<file path="src/rtl/bus_register_core.sv">
// Register file (R0-R15, PC, HI, LO, Z_HI, Z_LO, MDR) and shared-bus source selector
// for the single-bus datapath; the highest-indexed drive strobe owns the bus.
module bus_register_core #(
    parameter int WIDTH = 32
) (
    input  logic             clk,
    input  logic             clr,
    input  logic [15:0]      Rin,
    input  logic [15:0]      Rout,
    input  logic             PCin,
    input  logic             HIin,
    input  logic             LOin,
    input  logic             ZHIin,
    input  logic             ZLOin,
    input  logic [WIDTH-1:0] ZHI_d,
    input  logic [WIDTH-1:0] ZLO_d,
    input  logic             MDRin,
    input  logic             Read,
    input  logic [WIDTH-1:0] MDatain,
    input  logic [WIDTH-1:0] InPort_d,
    input  logic [WIDTH-1:0] Csign_d,
    input  logic             PCout,
    input  logic             HIout,
    input  logic             LOout,
    input  logic             Zhighout,
    input  logic             Zlowout,
    input  logic             MDRout,
    input  logic             InPortout,
    input  logic             Cout,
    output logic [WIDTH-1:0] BusMuxOut,
    output logic [4:0]       sel_code,
    output logic             sel_valid
);

    logic [WIDTH-1:0] r_gpr [16];
    logic [WIDTH-1:0] r_pc;
    logic [WIDTH-1:0] r_hi;
    logic [WIDTH-1:0] r_lo;
    logic [WIDTH-1:0] r_zhi;
    logic [WIDTH-1:0] r_zlo;
    logic [WIDTH-1:0] r_mdr;

    logic [31:0]      w_req;
    logic [WIDTH-1:0] w_mdr_d;

    assign w_req   = {8'b0, Cout, InPortout, MDRout, PCout, Zlowout, Zhighout,
                      LOout, HIout, Rout};
    assign w_mdr_d = Read ? MDatain : BusMuxOut;

    // Bus loads sample the pre-edge bus, so register-to-register copies work in one cycle.
    always_ff @(posedge clk) begin
        if (!clr) begin
            for (int i = 0; i < 16; i++) begin
                r_gpr[i] <= '0;
            end
            r_pc  <= '0;
            r_hi  <= '0;
            r_lo  <= '0;
            r_zhi <= '0;
            r_zlo <= '0;
            r_mdr <= '0;
        end else begin
            for (int i = 0; i < 16; i++) begin
                if (Rin[i]) begin
                    r_gpr[i] <= BusMuxOut;
                end
            end
            if (PCin)  r_pc  <= BusMuxOut;
            if (HIin)  r_hi  <= BusMuxOut;
            if (LOin)  r_lo  <= BusMuxOut;
            if (ZHIin) r_zhi <= ZHI_d;
            if (ZLOin) r_zlo <= ZLO_d;
            if (MDRin) r_mdr <= w_mdr_d;
        end
    end

    // Ascending scan: the last set bit seen wins, giving highest-index priority.
    always_comb begin
        sel_code  = 5'd31;
        sel_valid = 1'b0;
        for (int i = 0; i < 32; i++) begin
            if (w_req[i]) begin
                sel_code  = 5'(i);
                sel_valid = 1'b1;
            end
        end
    end

    always_comb begin
        BusMuxOut = '0;
        if (sel_code < 5'd16) begin
            BusMuxOut = r_gpr[sel_code[3:0]];
        end else begin
            case (sel_code)
                5'd16:   BusMuxOut = r_hi;
                5'd17:   BusMuxOut = r_lo;
                5'd18:   BusMuxOut = r_zhi;
                5'd19:   BusMuxOut = r_zlo;
                5'd20:   BusMuxOut = r_pc;
                5'd21:   BusMuxOut = r_mdr;
                5'd22:   BusMuxOut = InPort_d;
                5'd23:   BusMuxOut = Csign_d;
                default: BusMuxOut = '0;
            endcase
        end
    end

endmodule

</file>
<file path="config.mk">
export PLATFORM = asap7
export DESIGN_NAME = bus_register_core
export DESIGN_NICKNAME = d
export VERILOG_FILES = /design/src/rtl/bus_register_core.sv
export SDC_FILE = /design/constraint.sdc
export NUM_CORES = 1
export LEC_CHECK = 0
export CORE_MARGIN = 1
export CORE_UTILIZATION = 45
export CORNER = BC
export CTS_CLUSTER_DIAMETER = 5
export DETAILED_ROUTE_END_ITERATION = 6
export DONT_BUFFER_PORTS = 1
export GPL_TIMING_DRIVEN = 0
export SYNTH_ARGS = -nofsm -noshare
export SYNTH_HDL_FRONTEND = slang
export SYNTH_SLANG_ARGS = --single-unit
</file>
<file path="constraint.sdc">
# times in ps, capacitances in fF
create_clock -name clk -period 730 [get_ports clk]
set_input_delay 73 -clock clk [delete_from_list [all_inputs] [get_ports clk]]
set_output_delay 73 -clock clk [all_outputs]
set_load 0.5 [all_outputs]
</file>
==> qor.yml, run 1 <==
cp_data_arrival_time_ps: 429
grt_max_degree: 17
core_um2: 1110
avgViaCountPerCell: 9.95
grt_pass1_wl_um: 26800
wl_m4_um: 3590
skew_ps: 17.1
cap_violations: 0
power_density_nw_per_um2: 8900
vias: 43100
clkSlewWorstSetupHoldPaths_ps: 9
yosysUniqueCellTypes: 39
rows: 123
m2Wirelength_um: 6980
power.leakage_nw: 377
fin_crit_sh_pct: 68.8
dr.pass1.iters: 6
cts-root-buf: "BUFx8"
synth_seq_area_share_pct: 40.6
routed_wl_um: 20300
routed.top_layer: "M6"
cts_max_level: 3
clock-sinks: 704
synth_cells: 3660
setup_viol: 0
rsz0062_at_grt: "no"
run_status: "completed"
fmax_mhz: 1990
grt_pass1_vias: 35200
die_x_um: 35.5
finalSetupTns_ps: 0
crit_type: "input port to primary output"
async_flop_share_pct: 0
cts_tree: "built"
required_ps: 657
die_h_um: 35.5
path_cells: "BUFx2 > NOR2x1 > BUFx2 > AND2x2 > AND2x2 > BUFx2 > BUFx2 > BUFx2 > OA211x2 > AOI211x1 > AO211x2 > BUFx6f"
layout-drive-gt1-share_pct: 44.6
peakVddDrop_v: 0.00368
yosys_warnings: 1
io_buffer_count: 0
grt_usage_pct: 18.4
slew-limit-headroom_pct: 66.7
io-pin-count: 247
drv_slew: 0
start_util_pct: 45.5
fin_crit_ps: 502
cts_buffers: 116
die_area_um2: 1260
tightest_slew_ps: 107
hpwl_um: 14900
slowest_delay_ps: 42
critPathMaxFanout: 10
clock_path_buffers: 3
ys.flop_type: "DFFHQNx1"
syn_nets: 3869
setup.worst_path.end_class: "primary output"
drt-wirelength-per-cell_um: 4.68
syn-mean-instance-area_um2: 0.138
hold_violations: 0
total_power_mw: 5.16
worst_setup_path_start_kind: "input port"
ys_seq_elements: 704
drt_iter0_drc: 1386
diodes: 0
insertion_delay_ps: 94
hold_path.class: "input port to flop"
routed-wl-m3_um: 8850
antenna_left: 0
area_growth_pct: 14.8
gp_congestion: 0.662
critical_path.slowest_cell: "OA211x2"
fin_nets: 4138
grt_overflow_total: 0
cpMostUsedCell: "BUFx2"
drc: 0
synth_area_um2: 505
[power by group]
group	switching [mW]	internal (mW)	total, mW
combinational	0.361	0.295	0.657
sequential	0.0884	1.59	1.68
clock	0.898	1.93	2.83
total	1.35	3.81	5.16
[state kept, by name, indices dropped and copies added, names as in the netlist]
register / cells
r_gpr: 512
r_hi: 32
r_lo: 32
r_mdr: 32
r_pc: 32
r_zhi: 32
r_zlo: 32
[what timing repair did]
item / CTS / global route
gates resized for setup: 0 / 0
setup buffers: 0 / 0
hold buffers: 149 / 2
endpoints found under the hold margin: 94 / 2
endpoints found under the setup margin: 0 / 0
[synth_stat cells (all sizes together), types with 14 or more instances]
| cell | instances | area, um^2 |
|---|---|---|
| BUF | 442 | 35.4 |
| AO32 | 30 | 3.50 |
| AO21 | 62 | 5.45 |
| OA22 | 33 | 4.81 |
| OA211 | 757 | 88.3 |
| INV | 82 | 3.65 |
| OR2 | 14 | 1.22 |
| AO31 | 19 | 4.43 |
| OR3 | 203 | 17.8 |
| OR4 | 53 | 5.41 |
| AO221 | 120 | 17.5 |
| OA222 | 33 | 5.77 |
| AND5 | 36 | 4.20 |
| AND2 | 20 | 1.81 |
| NAND3 | 26 | 4.69 |
| AND3 | 130 | 11.4 |
| OA33 | 17 | 2.48 |
| NAND2 | 720 | 63.0 |
| AO211 | 14 | 3.27 |
| NOR2 | 27 | 2.36 |
| DFFHQN | 704 | 205 |
| OA21 | 64 | 6.53 |
[layer usage]
| metal | global-route usage [%] | vias up |
|---|---|---|
| M7 | 0 | - |
| M2 | 40.9 | 23800 |
| M3 | 34.0 | 4582 |
| M1 | - | 14200 |
| M4 | 11.0 | 564 |
| M6 | 0.356 | 0 |
| M5 | 4.77 | 28 |
[cell usage in the layout, fill, tap and decap left out, drive strengths merged]
master	netlist	final
AOI211	7	7
AO21	62	62
OR5	1	1
AND2	20	20
AO32	30	30
AO31	19	19
BUF	442	758
NAND3	26	26
OA22	33	33
OAI21	13	13
OA33	17	17
AOI21	7	7
AND4	9	9
NAND2	720	720
AO211	14	14
OAI22	1	1
AND5	36	36
OR4	53	53
CKINVDC	0	7
DFFHQN	704	704
OR2	14	14
OR3	203	203
AO22	6	6
INV	82	128
OA222	33	33
OA211	757	757
AOI22	5	5
OA21	64	64
NOR2	27	27
AO221	120	120
AND3	130	130
AO33	5	5
[metrics by stage]
step	hold WS, ps	cell area [um^2]	setup slack, ps	utilization (%)	instances
3_3_place_gp	46.9	514	247	46.3	3968
5_1_grt	1.50	580	231	52.2	4337
4_1_cts	0.0424	580	246	52.2	4335
2_1_floorplan	45.0	505	329	-	3660
6_report	6.03	580	228	52.2	4337
3_5_place_dp	46.7	514	246	46.3	3968
[layout make-up]
cell class	instances	area, um^2
clock inverter	53	6.85
timing repair buffer	151	11.0
fill	5533	530
multi-input combinational	2432	261
sequential	704	205
clock buffer	165	47.7
buffer	442	35.4
inverter	82	3.65
tap	308	8.98
[final timing paths]
| path | start | to | slack, ps | depth (start not counted) |
|---|---|---|---|---|
| min reg2reg | r_mdr[10]$_SDFFE_PN0P_ | r_mdr[10]$_SDFFE_PN0P_ | 48 | 2 |
| min | MDatain[23] | r_mdr[23]$_SDFFE_PN0P_ | 6 | 3 |
| max | InPortout | BusMuxOut[1] | 228 | 12 |
| max reg2reg | r_gpr[13][10]$_DFFE_PP_ | r_gpr[8][10]$_SDFFCE_PN0P_ | 474 | 7 |
[worst max-delay path: cells and delay by family]
kind | cells | cell delay (ps)
buffers and inverters | 6 | 173
AND/OR/NAND/NOR | 3 | 64
AO/OA/AOI/OAI | 3 | 96
[logic make-up (layout without fill, tap and decap cells)]
| logic type | Yosys count | in the layout | share of synthesized area [%] |
|---|---|---|---|
| AOI/OAI and AO/OA | 1193 | 1193 | 29.3 |
| and+or+nand+nor | 1239 | 1239 | 22.3 |
| buffers and inverters | 524 | 893 | 7.72 |
| DFF | 704 | 704 | 40.6 |
No activity file was read; power rests on OpenSTA's default activity.
==> inputs of run 2 (changes only) <==
Clock period 730 ps to 487 ps, I/O delays scaled along.
==> run 2 against run 1 <==
Compared with the run above: clock-buffer cell count unchanged; via count up 2.9%; global-route usage up 0.26 points; clock skew up 1.2 ps; sequential cell count unchanged; combinational power up 57%; non-clock buffer count up 207; worst hold slack worse by 1.9 ps; clock power up 50%; register-to-register slack worse by 240 ps; critical path type unchanged; critical endpoint unchanged; highest routed layer unchanged.
==> qor.yml, run 2 (synthesis gave the netlist of run 1 again) <==
fin_crit_sh_pct: 92.8
avgViaCountPerCell: 9.77  # -1.8%
core_um2: 1110  # unchanged
setup_viol: 0  # unchanged
run_status: "completed"
r2r_setup_slack_ps: 232  # -242 ps
grt_overflow_total: 0  # unchanged
layout_common_cells: "757 x OA211x2, 732 x BUFx2, 720 x NAND2x1"
slew-limit-headroom_pct: 66.6  # about the same
cts_max_level: 3  # unchanged
grt_max_degree: 17  # unchanged
rows: 123  # unchanged
largest_register_ffs: 512  # unchanged
fin_ws_ps: 35.0  # -193 ps
worst_setup_path_start_kind: "input port"
peakVddDrop_v: 0.00552  # +50%
cts-root-buf: "BUFx8"
rsz0062_at_grt: "no"
finalSetupTns_ps: 0  # unchanged
dr.pass1.iters: 5  # -1
clkSlewWorstSetupHoldPaths_ps: 8  # about the same
grt_pass1_wl_um: 27200  # +1.8%
die_h_um: 35.5  # unchanged
drt_iter0_drc: 1458  # +5.2%
drt-wirelength-per-cell_um: 4.53  # -3.3%
power_density_nw_per_um2: 13100  # +47%
antenna_left: 0  # unchanged
die_area_um2: 1260  # unchanged
place_ws_ps: 51.9  # -194 ps
grt_usage_pct: 18.7  # +0.26 points
placed_area_um2: 514  # unchanged
layout-drive-gt1-share_pct: 47.3  # +2.7 points
clock-sinks: 704  # unchanged
critPathMaxFanout: 10  # unchanged
postLayoutCellArea_um2: 595  # +2.6%
cts_tree: "built"
cts_buffers: 116  # unchanged
mostFrequentLayoutCell: "OA211x2"
cap_violations: 0  # unchanged
total_power_mw: 7.78  # +51%
hpwl_um: 14900  # unchanged
fin_nets: 4345  # +5.0%
gp_congestion: 0.662  # unchanged
io-pin-count: 247  # unchanged
diodes: 0  # unchanged
insertion_delay_ps: 95  # about the same
fmax_mhz: 2210
cp_data_arrival_time_ps: 403  # -26 ps
io_buffer_count: 0  # unchanged
nFillCells: 5445  # -1.6%
largest_register: "r_gpr"
drc: 0  # unchanged
hold_path.class: "input port to flop"
crit_type: "input port to primary output"
start_util_pct: 45.5  # unchanged
drv_slew: 0  # unchanged
cts_resized: 0  # unchanged
required_ps: 438  # -219 ps
grt_pass1_vias: 36300  # +3.3%
hold_violations: 0  # unchanged
routed_wl_um: 20600  # +1.3%
clock_path_buffers: 3  # unchanged
setup.worst_path.end_class: "primary output"
fin_crit_ps: 452
power.leakage_nw: 386  # +2.6%
tightest_slew_ps: 107  # +0.0755 ps
vias: 44400  # +2.9%
die_x_um: 35.5  # unchanged
post-cts-setup-buffer-count: 0  # unchanged
area_growth_pct: 17.8
skew_ps: 18.3  # +1.21 ps
## run 2: changes by cell type in the layout (fill, tap and decap cells not counted)
cell,previous run,this run
BUFx2,525,732
## run 2: critical path: stages
cell and delay (ps):
BUFx2 23, NOR2x1 17, BUFx2 30, AND2x2 27
AND2x2 20, BUFx2 27, BUFx2 37, BUFx2 39
OA211x2 41, AOI211x1 24, AO211x2 30, BUFx6f 19
## run 2: power breakdown
part / internal, mW / switching (mW)
clock network: 2.89 / 1.35
registers: 2.38 / 0.133
logic: 0.472 / 0.555
## run 2: stage by stage
| step | cells | utilization, % | hold WS (ps) |
|---|---|---|---|
| after CTS | 4544 | 53.6 | 0.254 |
| final | 4544 | 53.6 | 4.12 |
| after global routing | 4544 | 53.6 | 0.132 |
| after floorplan | 3660 | - | 45.0 |
| after detailed placement | 3968 | 46.3 | 46.7 |
| after global placement | 3968 | 46.3 | 46.9 |
## run 2: what timing repair did
action,in CTS,in global routing
endpoints found under the setup margin,0,0
hold buffers,358,0
endpoints found under the hold margin,122,0
## run 2: path summary, 6_finish.rpt
kind,from,endpoint,cells after the start
setup / recovery,InPortout,BusMuxOut[1],12
setup reg to reg,r_gpr[13][10]$_DFFE_PP_,r_gpr[3][10]$_SDFFCE_PN0P_,7
hold / removal,ZLO_d[28],r_zlo[28]$_SDFFE_PN0P_,4
hold reg to reg,r_pc[2]$_SDFFE_PN0P_,r_pc[2]$_SDFFE_PN0P_,2
## run 2: final cells by class
| type | instances | area, um^2 | share of cell area (%) |
|---|---|---|---|
| Clock inverter | 53 | 6.85 | 1.15 |
| Sequential cell | 704 | 205 | 34.5 |
| Buffer | 442 | 35.4 | 5.94 |
| Tap cell | 308 | 8.98 | 1.51 |
| Multi-Input combinational cell | 2432 | 261 | 43.9 |
| Clock buffer | 165 | 47.7 | 8.03 |
| Timing Repair Buffer | 358 | 26.1 | 4.39 |
| Inverter | 82 | 3.65 | 0.613 |
## run 2: per-layer routing
layer / vias up / global-route usage [%] / wire, um
M1: 14600 / - / -
M2: 24500 / 41.1 / 7070
M3: 4644 / 34.9 / 9050
M4: 582 / 11.1 / 3580
M5: 28 / 4.71 / 806
M6: 0 / 0.356 / 52
M7: - / 0 / 0
